## config.mk

```make
export PLATFORM = ihp-sg13g2
export DESIGN_NAME = adsr_envelope
export DESIGN_NICKNAME = d
export VERILOG_FILES = /design/src/rtl/adsr_envelope.sv
export SDC_FILE = /design/constraint.sdc
export NUM_CORES = 1
export LEC_CHECK = 0
export ABC_CLOCK_PERIOD_IN_PS = 3800
export BUFFER_PORTS_ARGS = -buffer_cell sg13g2_buf_1
export CORE_ASPECT_RATIO = 0.9
export CORE_UTILIZATION = 30
export DETAILED_ROUTE_END_ITERATION = 8
export HOLD_SLACK_MARGIN = 0.15
export PLACE_DENSITY_LB_ADDON = 0.12
export SYNTH_ARGS = -nofsm -noshare
export SYNTH_HDL_FRONTEND = slang
export SYNTH_SLANG_ARGS = --single-unit
```

## constraint.sdc

```tcl
create_clock -name clk -period 3.8 [get_ports clk]
set_clock_uncertainty 0.1 [all_clocks]
set_input_delay 0.38 -clock clk [delete_from_list [all_inputs] [get_ports clk]]
set_output_delay 0.38 -clock clk [all_outputs]
set_load 0.1 [all_outputs]
```

## src/rtl/adsr_envelope.sv

```systemverilog
// adsr_envelope: per-voice ADSR envelope (IDLE/ATTACK/DECAY/SUSTAIN/RELEASE) scaling the mixed waveform; build macro ADSR_HARD_RETRIGGER_EN makes note-on restart from silence.
// Latency: gate to ATTACK 3 clk edges (2-flop sync + edge detect); wave_out registered 1 cycle after wave_in/env_level.
// Backpressure: none; free-running stream stage, level moves once per prescaler tick (every 2^PRESCALE_W clk).
module adsr_envelope #(
  parameter int PRESCALE_W = 10
) (
  input  logic       clk,
  input  logic       rst_n,
  input  logic       gate,
  input  logic [7:0] attack_rate,
  input  logic [7:0] decay_rate,
  input  logic [7:0] sustain_level,
  input  logic [7:0] release_rate,
  input  logic [7:0] wave_in,
  output logic [7:0] wave_out,
  output logic [7:0] env_level,
  output logic [2:0] env_state,
  output logic       active
);

  typedef enum logic [2:0] {
    ST_IDLE    = 3'd0,
    ST_ATTACK  = 3'd1,
    ST_DECAY   = 3'd2,
    ST_SUSTAIN = 3'd3,
    ST_RELEASE = 3'd4
  } state_e;

  state_e                state_q;
  logic [15:0]           acc_q;
  logic [PRESCALE_W-1:0] presc_q;
  logic [PRESCALE_W-1:0] presc_d;
  logic                  gate_meta_q;
  logic                  gate_s_q;
  logic                  gate_d_q;
  logic [7:0]            wave_out_q;

  logic                  rise;
  logic                  fall;
  logic                  tick;
  logic [8:0]            step;
  logic [16:0]           acc17;
  logic [16:0]           sum17;
  logic [16:0]           tgt_plus17;
  logic [15:0]           target;
  logic [15:0]           diff;
  logic [7:0]            scaled;

  // Phase step, 17-bit compare operands and edge/tick qualifiers for the FSM.
  always_comb begin
    step = 9'd0;
    unique case (state_q)
      ST_ATTACK:  step = {1'b0, attack_rate} + 9'd1;
      ST_DECAY:   step = {1'b0, decay_rate} + 9'd1;
      ST_RELEASE: step = {1'b0, release_rate} + 9'd1;
      default:    step = 9'd0;
    endcase
    target     = {sustain_level, 8'h00};
    acc17      = {1'b0, acc_q};
    sum17      = acc17 + {8'd0, step};
    tgt_plus17 = {1'b0, target} + {8'd0, step};
    diff       = acc_q - {7'd0, step};
    presc_d    = presc_q + PRESCALE_W'(1);
    tick       = &presc_q;
    rise       = gate_s_q & ~gate_d_q;
    fall       = ~gate_s_q & ((state_q == ST_ATTACK) || (state_q == ST_DECAY) ||
                              (state_q == ST_SUSTAIN));
  end

  // Bring the asynchronous gate into clk and keep one delayed copy for edge detection.
  always_ff @(posedge clk) begin
    if (!rst_n) begin
      gate_meta_q <= 1'b0;
      gate_s_q    <= 1'b0;
      gate_d_q    <= 1'b0;
    end else begin
      gate_meta_q <= gate;
      gate_s_q    <= gate_meta_q;
      gate_d_q    <= gate_s_q;
    end
  end

  // Free-running prescaler; its all-ones cycle is the envelope tick.
  always_ff @(posedge clk) begin
    if (!rst_n) begin
      presc_q <= '0;
    end else begin
      presc_q <= presc_d;
    end
  end

  // Envelope FSM: gate edges win over the tick, and a tick in an edge cycle is dropped.
  always_ff @(posedge clk) begin
    if (!rst_n) begin
      state_q <= ST_IDLE;
      acc_q   <= '0;
    end else if (rise) begin
      state_q <= ST_ATTACK;
`ifdef ADSR_HARD_RETRIGGER_EN
      acc_q   <= '0;
`else
      acc_q   <= acc_q;
`endif
    end else if (fall) begin
      state_q <= ST_RELEASE;
    end else if (tick) begin
      unique case (state_q)
        ST_IDLE: begin
          acc_q <= '0;
        end
        ST_ATTACK: begin
          if (sum17 >= 17'h0FFFF) begin
            acc_q   <= 16'hFFFF;
            state_q <= ST_DECAY;
          end else begin
            acc_q   <= sum17[15:0];
          end
        end
        ST_DECAY: begin
          // Also covers sustain raised above the current level: snap up to target.
          if (acc17 <= tgt_plus17) begin
            acc_q   <= target;
            state_q <= ST_SUSTAIN;
          end else begin
            acc_q   <= diff;
          end
        end
        ST_SUSTAIN: begin
          acc_q <= target;
        end
        ST_RELEASE: begin
          if (acc17 <= {8'd0, step}) begin
            acc_q   <= '0;
            state_q <= ST_IDLE;
          end else begin
            acc_q   <= diff;
          end
        end
        default: begin
          acc_q   <= '0;
          state_q <= ST_IDLE;
        end
      endcase
    end
  end

  assign scaled = 8'(({8'd0, wave_in} * {8'd0, acc_q[15:8]}) >> 8);

  // Registered output scaling: upper byte of wave_in * env_level.
  always_ff @(posedge clk) begin
    if (!rst_n) begin
      wave_out_q <= '0;
    end else begin
      wave_out_q <= scaled;
    end
  end

  assign wave_out  = wave_out_q;
  assign env_level = acc_q[15:8];
  assign env_state = state_q;
  assign active    = (state_q != ST_IDLE);

endmodule

```

# ---- Yosys cells after proc, flatten, opt, wreduce, memory -nomap -nowiden
# Index checks and enable logic that the tools add are counted.
dict set report totals {
  latchBits 0
  n_memories 0
  out_inout_bits 20
  register_bits 40
  rom_bits 0
  mem_bits_rw 0
}
dict set report op_classes {
  n_eq_ne 15
  bitwise 8
  multipliers 1
  magnitude_cmp 3
  add_sub_neg 7
  muxes 12
  shift 0
  n_reduce_logical 14
  div 0
}
# op n
set ops {}
lappend ops {{$pmux W16 S4} 1}
lappend ops {{$mux W16} 3}
lappend ops {{$add A16 B9 Y17} 2}
lappend ops {{$add A8 B1 Y9 const B} 3}
lappend ops {{$pmux W9 S3} 1}
lappend ops {{$ge A17 B16 Y1 const B} 1}
lappend ops {{$le A16 B17 Y1} 1}
lappend ops {{$le A16 B9 Y1} 1}
lappend ops {{$mul A8 B8 Y16} 1}
lappend ops {{$sub A16 B9 Y16} 1}
lappend ops {{$mux W3} 5}
lappend ops {{$reduce_and A14 Y1} 1}
lappend ops {{$pmux W3 S4} 1}
lappend ops {{$reduce_and A12 Y1} 1}
lappend ops {{$add A10 B1 Y10 const B} 1}
lappend ops {{$reduce_and A10 Y1} 1}
lappend ops {{$reduce_and A5 Y1} 2}
lappend ops {{$ne A4 B3 Y1 const B} 2}
lappend ops {{$eq A3 B2 Y1 const B} 2}
lappend ops {{$ne A2 B1 Y1 const B} 3}
lappend ops {{$ne A3 B2 Y1 const B} 2}
lappend ops {{$not A1 Y1} 6}
lappend ops {{$reduce_bool A3 Y1} 2}
lappend ops {{$ne A4 B4 Y1 const B} 1}
lappend ops {{other kinds (12)} 15}

# ---- Depth between registers and ports, before layout
# Gate-level depths: netlist of the first run.
dict set report logic_depth {
  ltp_word 9
  depth_mapped 23
  ltp_nobuf 15
}

# ---- Worst setup path after synthesis of the first run
# No wires, ideal clock.
dict set report synth_path {
  kind {register to register}
  start {reg state_q[2], in the netlist env_state[2]}
  end {reg state_q[0], in the netlist env_state[0]}
  synth_period_minus_slack_ps 3173
  t_arrival_ps 2945
  n_path_buf 6
  stages_incl_launch_ff 21
  setup_slack_ps 627
  path_cell_list {dfrbpq_1 > buf_16 > xnor2_1 > buf_8 > o21ai_1 > buf_4 > a22oi_1 > buf_4 > and4_1 > buf_8 > nand4_1 > xnor2_1 > a221oi_1 > nand4_1 > o21ai_1 > a221oi_1 > or2_1 > buf_8 > or2_1 > or3_1 > o21ai_1}
}
dict set report synth_via {
  elab_chain_len 6
  elab_cells_between_ends 25
  cone_classes {2 x add/sub; 3 x order compare; 8 x eq/ne; 5 x mux; 1 x bitwise; 6 x reduce/logical}
}
# item line_no
set synth_rtl {}
lappend synth_rtl {{start: declaration} 29} ;# state_e state_q;
lappend synth_rtl {{start signal: assignment} 95} ;# state_q <= ST_IDLE;
lappend synth_rtl {{start signal: assignment} 98} ;# state_q <= ST_ATTACK;
lappend synth_rtl {{start signal: assignment} 105} ;# state_q <= ST_RELEASE;
lappend synth_rtl {{$eq A3 B3 Y1, or another cell as far along} {52, 107}}
lappend synth_rtl {{$pmux W9 S3, or another cell as far along} 52} ;# unique case (state_q)
lappend synth_rtl {{$add A16 B9 Y17, or another cell as far along} 61} ;# tgt_plus17 = {1'b0, target} + {8'd0, step};
lappend synth_rtl {{$le A16 B17 Y1, or another cell as far along} 121} ;# if (acc17 <= tgt_plus17) begin
lappend synth_rtl {{$ne A4 B3 Y1 (no source line), or another cell as far along} --}
lappend synth_rtl {{$reduce_and A5 Y1 (no source line) / $mux W1 (equally long branches)} --}
# Several ways; a longest one is shown, not always the timed one. The select of a mux whose other input is x is not followed.
# A chain may end at the register's enable or synchronous reset.

# ---- Worst setup path in the final report of the first run
# Same ends and word-level chain as after synthesis.

==> summary.md, run 1 <==
| Metric | Value |
|---|---|
| RR Startpoint | `env_state[2]` |
| Max stage delay on crit path | `0.31 ns` |
| Crit-path cells | `buf_1 > nor2b_2 > a22oi_1 > o21ai_1 > and3_1 > xnor2_1 > a221oi_1 > a21oi_2 > o21ai_1 > a221oi_1 > nor3_1 > o21ai_1 > or2_1 > buf_4 > or2_1 > or3_1 > o21ai_1` |
| RD Place Congestion | `0.4564` |
| Number of remaining DRC errors | `0` |
| Routed WL per cell | `25.51 um` |
| Clk pin slew, worst setup/hold paths | `0.03 ns` |
| Sum of buffers and inverters on the critical path | `2` |
| DR WL Metal3 | `15380 um` |
| WP depth | `17` |
| Area of the multi-input gates | `9061 um^2` |
| CTS sink cnt | `40` |
| Crit-path leading delay family | `compound AO/OA/AOI/OAI gates` |
| Core Area | `40280 um^2` |
| Max-fanout violation count | `0` |
| Synth Flop Type | `dfrbpq_1` |
| Drt pass-1 iters | `5` |
| Initial antenna violation count | `0` |
| Setup Buffers After CTS | `0` |
| Final Hold Fails | `0` |
| Reg2Reg Capture Point | `env_state[0]` |
| Drt first-iter violations | `357` |
| Highest Signal Layer | `Metal4` |
| Row cnt | `50` |
| Post-Synthesis Cells | `1094` |
| Worst Hold Depth | `1` |
| Cell mode on critical path | `o21ai_1` |
| Worst setup margin | `0.3825 ns` |
| Worst setup SP type | `flop` |
| Max FO, Critical Path | `8` |
| Unrepaired setup endpoints after global routing | `no` |
| GR Overflow Total | `0` |
| # Taps | `0` |
| Fmax | `292.6 MHz` |
| Worst EP required | `3.75 ns` |
| Hold endpoint | `gate_s_q` |
| Seq cells post-synth | `40` |
| Post-Synthesis Cell Area | `12300 um^2` |
| Post-route setup TNS | `0 ns` |
| Post-Place Setup Slack | `0.3755 ns` |
| Maxcap violations | `0` |
| Period utilization | `0.8994` |
| Top cells by area, synth | `dfrbpq_1, xnor2_1, o21ai_1, nand2_1, nor2_1` |
| Total power draw | `0.0009689 W` |
| Largest net degree at the start of global routing | `9` |
| CTS tree | `built` |
| First-pass GRT wire length | `47610 um` |
| Synth top area share | `0.1593` |
| IO buf count | `62` |
| N_diodes | `0` |
| Status | `completed` |
| CTS resizes | `0` |
| Die area | `56420 um^2` |
| CP endpoint kind | `flop` |
| Reg area | `1960 um^2` |
| Pleak | `1735 nW` |
| Avg Cell Area, Syn | `11.24 um^2` |
| H-Tree Depth | `3` |
| Fillcell total | `2824` |
| Hold Buf Count CTS | `0` |
| Wl on Metal2 | `14330 um` |
| Top post-synthesis cells by count | `nand2_1, o21ai_1, nor2_1` |
| Total Wirelength | `30170 um` |
| IO Pins | `63` |
| Share of cells above drive strength 1 | `0.01606` |
| DR vias/cell | `6.253` |
| Endpoints failing setup | `0` |
| Initial core utilization | `0.3054` |
| Max-slew violations | `0` |
| Cells on worst reg2reg path | `17` |
| CTS root buf | `buf_8` |
| Slew @ Worst Pin | `0.5293 ns` |
| Hold path startpoint | `gate_meta_q` |
| Count leader, synth | `nand2_1` |
| Crit path max-delay cell type | `o21ai_1` |
| Pwr per Cell Area | `75.38 nW/um^2` |
| Cell variety after synth | `36` |
| Synth warn | `1` |
| Vias after detailed routing | `7397` |
| CTS Buffer Depth | `2` |
| Synth area leader | `dfrbpq_1` |
| Maximum VDD drop | `3.352 mV` |
| Die Span X | `248.4 um` |
| Die Height | `227.1 um` |
| Worst-skew pair later-pin latency | `0.18 ns` |
| HP Class | `flop to flop` |
| Data arrival, critical path | `3.37 ns` |
| Seq/Total Area, Yosys | `0.1593` |
| Tmin final | `3.418 ns` |
| Metal4 wire len | `463 um` |
| Final #Nets | `1228` |
| Worst hold margin | `0.1725 ns` |
| Post-DP HPWL | `25190 um` |
| Gr usage total | `0.07115` |
| Area grow syn2layout | `4.499%` |
| ANT nets after route | `0` |
| Setup slack, reg-to-reg | `0.38 ns` |
| CP Class | `flop to flop` |
| CTS buffer count | `9` |
| Vias in the first global route | `7543` |
| Relative slew slack | `0.7889` |
-- placed cells by master (no fill, tap or decap), drive strengths merged --
master,instances
a21o,21
tiehi,40
xnor2,99
nor4,13
nand4,27
nor2,110
nor2b,12
buf,155
nand3,39
a21oi,68
or3,8
nand2b,14
dfrbpq,40
or2,23
or4,3
nand2,138
a22oi,38
inv,48
nand3b,11
mux2,6
o21ai,116
nor3,38
a221oi,32
and2,38
and3,12
xor2,27
and4,7
-- cell type report --
type / count / share of cell area
Inverter: 48 / 0.02033
Timing Repair Buffer: 146 / 0.08315
Multi-Input combinational cell: 900 / 0.7050
Clock buffer: 9 / 0.01652
Sequential cell: 40 / 0.1525
Tie cell: 40 / 0.02259
-- metrics by stage --
step / utilization / instance area, um^2 / instances
detailed placement: 0.3138 / 12640 / 1174
CTS: 0.3191 / 12850 / 1183
global placement: 0.3138 / 12640 / 1174
global route: 0.3191 / 12850 / 1183
finish: 0.3191 / 12850 / 1183
floorplan: - / 12580 / 1133
-- worst reg2reg max path, delay by kind of cell (launching register included) --
kind / cells / stage delay (ns)
XOR/XNOR: 1 / 0.19
AO/OA/AOI/OAI: 8 / 1.34
flip-flops: 1 / 0.23
buffers and inverters: 2 / 0.27
AND/OR/NAND/NOR: 6 / 1.16
-- power by group --
part / internal [W] / switching, W / total [W]
clock network: 0.000174 / 0.000125 / 0.000300
registers: 0.000574 / 0.00000192 / 0.000576
logic: 0.0000294 / 0.0000629 / 0.0000924
-- worst max path at each step --
stage,slack [ns],start,end
after global placement,0.40,wave_in[0],wave_out[5]
after global routing,0.04,env_state[2],acc_q[14]
after detailed placement,0.38,decay_rate[1],env_state[0]
after CTS,0.40,env_state[0],acc_q[11]
final,0.38,env_state[2],env_state[0]
after floorplan,0.63,env_state[2],env_state[0]
-- layer usage --
| layer | up-vias | track usage |
|---|---|---|
| Metal1 | 3912 | - |
| Metal2 | 3381 | 0.1535 |
| Metal3 | 104 | 0.1324 |
| Metal4 | 0 | 0 |
| Metal5 | - | 0 |
-- logic make-up (layout without fill, tap and decap cells) --
group | Yosys count | in the layout | synth area share
and+or+nand+nor | 493 | 493 | 0.3495
AOI/OAI and AO/OA | 275 | 275 | 0.2296
buffers and inverters | 153 | 203 | 0.1034
xor gates and xnor gates | 126 | 126 | 0.1487
DFF | 40 | 40 | 0.1593
muxes | 6 | 6 | 0.008852
other | 1 | 40 | 0.0005901
-- registers in the layout, indices dropped and copies added (netlist names) --
name         cells
wave_out         8
gate_s_q         1
gate_d_q         1
gate_meta_q      1
presc_q         10
env_state        3
acc_q           16
No activity file was read; power rests on OpenSTA's default activity.
==> run 2, diff against run 1 <==
ABC_CLOCK_PERIOD_IN_PS = 3400   (was 3800)
clock period = 3.4 ns   (was 3.8 ns; I/O delays follow)
==> run 2 against run 1 <==
  * Setup slack got worse by 0.11 ns
  * Cell area grew 3.3%
  * Die area unchanged
  * Clock power increased by 13%
  * Sequential cell count did not move
  * Sequential share of layout area shrank 0.46 points
  * Critical path depth is 4 higher
  * Global-route usage rose by 0.39 points
  * Sequential power grew 12%
  * Critical endpoint unchanged
  * Highest routed layer is now Metal5
==> summary.md, run 2 (same netlist as run 1, synthesis figures left out) <==
| Metric | Value |
|---|---|
| Status | `completed` |
| Fmax | `319.9 MHz (+9.3%)` |
| Pleak | `1709 nW (-1.5%)` |
| Routed WL per cell | `25.90 um (+1.5%)` |
| CTS root buf | `buf_8` |
| Final Util | `0.3296 (+0.01054)` |
| Die area | `56420 um^2 (unchanged)` |
| CTS Buffer Depth | `2 (unchanged)` |
| CTS buffer count | `9 (unchanged)` |
| Crit-path leading delay family | `simple AND/OR/NAND/NOR gates` |
| Final Hold Fails | `0 (unchanged)` |
| Worst-skew pair later-pin latency | `0.18 ns (about the same)` |
| Data arrival, critical path | `3.07 ns (-0.30 ns)` |
| DR vias/cell | `6.267 (+0.23%)` |
| Fillcell total | `2834 (+0.35%)` |
| Die Height | `227.1 um (unchanged)` |
| Maxcap violations | `0 (unchanged)` |
| Commonest non-fill, non-tap cell in the layout | `buf_1` |
| Max-slew violations | `0 (unchanged)` |
| CTS sink cnt | `40 (unchanged)` |
| HP Class | `flop to flop` |
| IO buf count | `62 (unchanged)` |
| Most flops, register | `acc_q` |
| Core Area | `40280 um^2 (unchanged)` |
| Hold Buf Count CTS | `0 (unchanged)` |
| Row cnt | `50 (unchanged)` |
| Initial core utilization | `0.3054 (unchanged)` |
| Final #Nets | `1272 (+3.6%)` |
| Relative slew slack | `0.8166 (+0.02767)` |
| Die Span X | `248.4 um (unchanged)` |
| Tmin final | `3.126 ns (-0.2916 ns)` |
| Post-Place Setup Slack | `0.1313 ns (-0.2442 ns)` |
| Pwr per Cell Area | `82.24 nW/um^2 (+9.1%)` |
| Clk pin slew, worst setup/hold paths | `0.03 ns (about the same)` |
| Post-DP HPWL | `26090 um (+3.6%)` |
| # Taps | `0 (unchanged)` |
| Total Wirelength | `31780 um (+5.3%)` |
| Inst Count DP | `1197 (+2.0%)` |
| Slew @ Worst Pin | `0.4599 ns (-0.06937 ns)` |
| Cell mode on critical path | `buf_2` |
| Crit-path cells | `nor2b_2 > buf_2 > a22oi_1 > o21ai_1 > nand4_1 > buf_2 > or4_1 > buf_1 > nand3_1 > nand4_1 > a22oi_1 > buf_2 > inv_1 > nor2_1 > a221oi_1 > or2_1 > buf_2 > buf_4 > or2_1 > or3_1 > o21ai_1` |
| Initial antenna violation count | `0 (unchanged)` |
| Period utilization | `0.9194 (+0.02006)` |
| Vias in the first global route | `7732 (+2.5%)` |
| Total power draw | `0.001092 W (+13%)` |
| Drt pass-1 iters | `5 (unchanged)` |
| ANT nets after route | `0 (unchanged)` |
| Maximum VDD drop | `1.820 mV (-46%)` |
| Drt first-iter violations | `487 (+36%)` |
| Max stage delay on crit path | `0.29 ns (-0.02 ns)` |
| Max FFs per register | `16 (unchanged)` |
| IO Pins | `63 (unchanged)` |
| Largest net degree at the start of global routing | `9 (unchanged)` |
| Sum of buffers and inverters on the critical path | `7 (+5)` |
| First-pass GRT wire length | `49920 um (+4.8%)` |
| CTS tree | `built` |
| GR Overflow Total | `0 (unchanged)` |
| Endpoints failing setup | `0 (unchanged)` |
| Max FO, Critical Path | `7 (-1)` |
| Vias after detailed routing | `7690 (+4.0%)` |
| Area grow syn2layout | `7.951%` |
| Fin cells | `1227 (+3.7%)` |
| Number of remaining DRC errors | `0 (unchanged)` |
| Gr usage total | `0.07500 (+0.003854)` |
| Commonest cells after routing, fill and taps aside | `buf_1, nand2_1, o21ai_1` |
| Worst EP required | `3.35 ns (-0.40 ns)` |
| CP endpoint kind | `flop` |
| Post-route setup TNS | `0 ns (unchanged)` |
| Worst setup margin | `0.2740 ns (-0.1084 ns)` |
| RD Place Congestion | `0.4644 (+1.8%)` |
| H-Tree Depth | `3 (unchanged)` |
| N_diodes | `0 (unchanged)` |
| Max-fanout violation count | `0 (unchanged)` |
| Setup slack, reg-to-reg | `0.27 ns (-0.11 ns)` |
| CP Class | `flop to flop` |
| Share of cells above drive strength 1 | `0.03830 (+0.02224)` |
| Crit path max-delay cell type | `or4_1` |
| Worst setup SP type | `flop` |
run 2: stage by stage:
| step | hold slack (ns) | area (um^2) |
|---|---|---|
| after CTS | 0.1781 | 13070 |
| after global routing | 0.1910 | 13280 |
| after global placement | 0.1686 | 12860 |
| after detailed placement | 0.1645 | 12860 |
| final | 0.1789 | 13280 |
| after floorplan | 0.1490 | 12580 |
run 2: metal layers:
metal	up-vias	wire [um]	GRT usage
Metal5	-	10	0
Metal4	4	634	0.0006961
Metal3	145	16460	0.1418
Metal2	3530	14670	0.1582
Metal1	4011	-	-
run 2: what timing repair did:
item	4_1_cts	5_1_grt
setup endpoints to repair	0	19
gates resized for setup	0	12
setup buffers	0	21
endpoints found under the hold margin	0	0
run 2: worst paths after layout:
check,from,endpoint,cells after the start
setup reg to reg,env_state[1],env_state[0],21
hold reg to reg,gate_meta_q,gate_s_q,1
hold / removal,gate_meta_q,gate_s_q,1
setup / recovery,env_state[1],env_state[0],21
run 2: final cells by class:
| type | count | area, um^2 | area share |
|---|---|---|---|
| multi-input combinational | 900 | 9083 | 0.6841 |
| clock buffer | 9 | 212.3 | 0.01599 |
| tie | 40 | 290.3 | 0.02186 |
| sequential | 40 | 1963 | 0.1479 |
| inverter | 48 | 261.3 | 0.01968 |
| timing repair buffer | 190 | 1468 | 0.1105 |
run 2: report_power, final:
| part | switching [W] | internal [W] |
|---|---|---|
| sequential | 0.00000222 | 0.000642 |
| clock | 0.000143 | 0.000194 |
| combinational | 0.0000729 | 0.0000362 |
| total | 0.000218 | 0.000873 |
==> run 3, diff against run 2 <==
BUFFER_PORTS_ARGS = -buffer_cell sg13g2_buf_2   (was -buffer_cell sg13g2_buf_1)
RECOVER_POWER = 100   (was default)
==> run 3 against run 2 <==
  * Setup slack lost 0.056 ns
  * Die area is the same
  * Clock-buffer cell count is the same
  * Total power grew 0.82%
  * Worst hold slack lost 0.016 ns
  * Critical path type unchanged
  * Critical endpoint is now acc_q[4]
  * Largest power group unchanged
==> summary.md, run 3 (same netlist as run 1, synthesis figures left out) <==
| Metric | Value |
|---|---|
| Status | `completed` |
| Max-slew violations | `0 (unchanged)` |
| Dpl cell area | `12870 um^2 (about the same)` |
| Inst Count DP | `1189 (-0.67%)` |
| CTS buffer count | `9 (unchanged)` |
| RD Place Congestion | `0.4711 (+1.4%)` |
| Vias in the first global route | `7766 (+0.44%)` |
| Core Area | `40280 um^2 (unchanged)` |
| N_diodes | `0 (unchanged)` |
| Final Hold Fails | `0 (unchanged)` |
| Total Wirelength | `31440 um (-1.1%)` |
| Worst EP required | `3.35 ns (about the same)` |
| IO buf count | `62 (unchanged)` |
| Row cnt | `50 (unchanged)` |
| Sum of buffers and inverters on the critical path | `5 (-2)` |
| CTS tree | `built` |
| CTS Buffer Depth | `2 (unchanged)` |
| Number of remaining DRC errors | `0 (unchanged)` |
| Die area | `56420 um^2 (unchanged)` |
| Fin cells | `1211 (-1.3%)` |
| Maximum VDD drop | `1.916 mV (+5.3%)` |
| Die Height | `227.1 um (unchanged)` |
| Worst setup SP type | `flop` |
| Clk pin slew, worst setup/hold paths | `0.03 ns (about the same)` |
| Commonest cells after routing, fill and taps aside | `nand2_1, o21ai_1, buf_1` |
| Max FO, Critical Path | `7 (unchanged)` |
| CTS root buf | `buf_8` |
| Initial core utilization | `0.3054 (unchanged)` |
| Initial antenna violation count | `0 (unchanged)` |
| CTS sink cnt | `40 (unchanged)` |
| HP Class | `flop to flop` |
| Max stage delay on crit path | `0.25 ns (-0.04 ns)` |
| ANT nets after route | `0 (unchanged)` |
| Routed WL per cell | `25.96 um (+0.24%)` |
| Die Span X | `248.4 um (unchanged)` |
| Commonest non-fill, non-tap cell in the layout | `nand2_1` |
| Post-DP HPWL | `26090 um (about the same)` |
| Fmax | `314.3 MHz (-1.8%)` |
| Relative slew slack | `0.8071 (-0.009500)` |
| First-pass GRT wire length | `50010 um (+0.19%)` |
| Drt pass-1 iters | `4 (-1)` |
| Data arrival, critical path | `3.13 ns (+0.06 ns)` |
| Max-fanout violation count | `0 (unchanged)` |
| Endpoints failing setup | `0 (unchanged)` |
| Area grow syn2layout | `7.641%` |
| Crit-path leading delay family | `simple AND/OR/NAND/NOR gates` |
| Crit path max-delay cell type | `and4_1` |
| CP Class | `flop to flop` |
| Final #Nets | `1256 (-1.3%)` |
| Most flops, register | `acc_q` |
| Gr usage total | `0.07461 (-0.0003922)` |
| Tmin final | `3.182 ns (+0.05575 ns)` |
| Maxcap violations | `0 (unchanged)` |
| Vias after detailed routing | `7654 (-0.47%)` |
| Max FFs per register | `16 (unchanged)` |
| Largest net degree at the start of global routing | `9 (unchanged)` |
| Pwr per Cell Area | `83.15 nW/um^2 (+1.1%)` |
| # Taps | `0 (unchanged)` |
| CP endpoint kind | `flop` |
| IO Pins | `63 (unchanged)` |
| DR vias/cell | `6.320 (+0.85%)` |
| H-Tree Depth | `3 (unchanged)` |
| Drt first-iter violations | `403 (-17%)` |
| Slew @ Worst Pin | `0.4837 ns (+0.02382 ns)` |
| Crit-path cells | `buf_1 > buf_2 > nand3b_1 > a21o_1 > a22oi_1 > buf_2 > and4_1 > buf_1 > and3_1 > mux2_1 > a221oi_1 > nand4_1 > o21ai_1 > a221oi_1 > buf_1 > nor2_1 > nor2_1 > o21ai_1 > a221oi_1` |
| Pleak | `1712 nW (+0.15%)` |
| Period utilization | `0.9358 (+0.01640)` |
| Worst-skew pair later-pin latency | `0.18 ns (about the same)` |
| GR Overflow Total | `0 (unchanged)` |
| Share of cells above drive strength 1 | `0.07019 (+0.03189)` |
| Final Instance Area | `13240 um^2 (-0.29%)` |
run 3: cell types whose count changed in the layout (fill, tap and decap cells not counted), sizes merged:
cell	delta
buf	-16
run 3: worst paths after layout:
path	from	end	slack, ns	cells after the start
setup / recovery	env_state[1]	acc_q[4]	0.22	19
hold / removal	gate_meta_q	gate_s_q	0.16	1
setup reg to reg	env_state[1]	acc_q[4]	0.22	19
hold reg to reg	gate_meta_q	gate_s_q	0.16	1
run 3: area by class of cell:
| cell class | instances | area (um^2) |
|---|---|---|
| Clock buffer | 9 | 212.3 |
| Timing Repair Buffer | 174 | 1399 |
| Multi-Input combinational cell | 900 | 9117 |
| Tie cell | 40 | 290.3 |
| Inverter | 48 | 261.3 |
| Sequential cell | 40 | 1960 |
| Fill cell | 2840 | 27040 |
run 3: timing repair:
item / CTS / global route
resized for setup: 0 / 16
hold buffers: 0 / 0
setup buffers: 0 / 13
endpoints found under the setup margin: 0 / 21
run 3: worst reg2reg max path, stage delays in order (launching register included):
cell and delay (ns):
dfrbpq_1 0.23, buf_1 0.14, buf_2 0.12, nand3b_1 0.08
a21o_1 0.17, a22oi_1 0.10, buf_2 0.13, and4_1 0.25
buf_1 0.15, and3_1 0.17, mux2_1 0.18, a221oi_1 0.16
nand4_1 0.19, o21ai_1 0.15, a221oi_1 0.14, buf_1 0.14
nor2_1 0.19, nor2_1 0.08, o21ai_1 0.11, a221oi_1 0.08
run 3: power breakdown:
| group | switching [W] | internal [W] |
|---|---|---|
| sequential | 0.00000237 | 0.000642 |
| combinational | 0.0000724 | 0.0000401 |
| clock | 0.000148 | 0.000195 |
| total | 0.000223 | 0.000876 |
run 3: stage by stage:
step                hold WS [ns]  total power [W]  setup WS (ns)  TNS (ns)  utilization
finish                    0.1631         0.001101         0.2183         0       0.3287
detailed placement        0.1577        0.0007604        0.08442         0       0.3195
global route              0.1884         0.001151       -0.01752  -0.03079       0.3287
CTS                       0.1659         0.001113        0.06315         0       0.3248
floorplan                 0.1490        0.0007206         0.2273         0            -
global placement          0.1534        0.0007617        0.03856         0       0.3195
run 3: per-layer routing:
layer / track usage / vias up / wire [um]
Metal5: 0 / - / 0
Metal4: 0.001624 / 0 / 786
Metal3: 0.1371 / 146 / 15960
Metal2: 0.1615 / 3534 / 14690
Metal1: - / 3974 / -
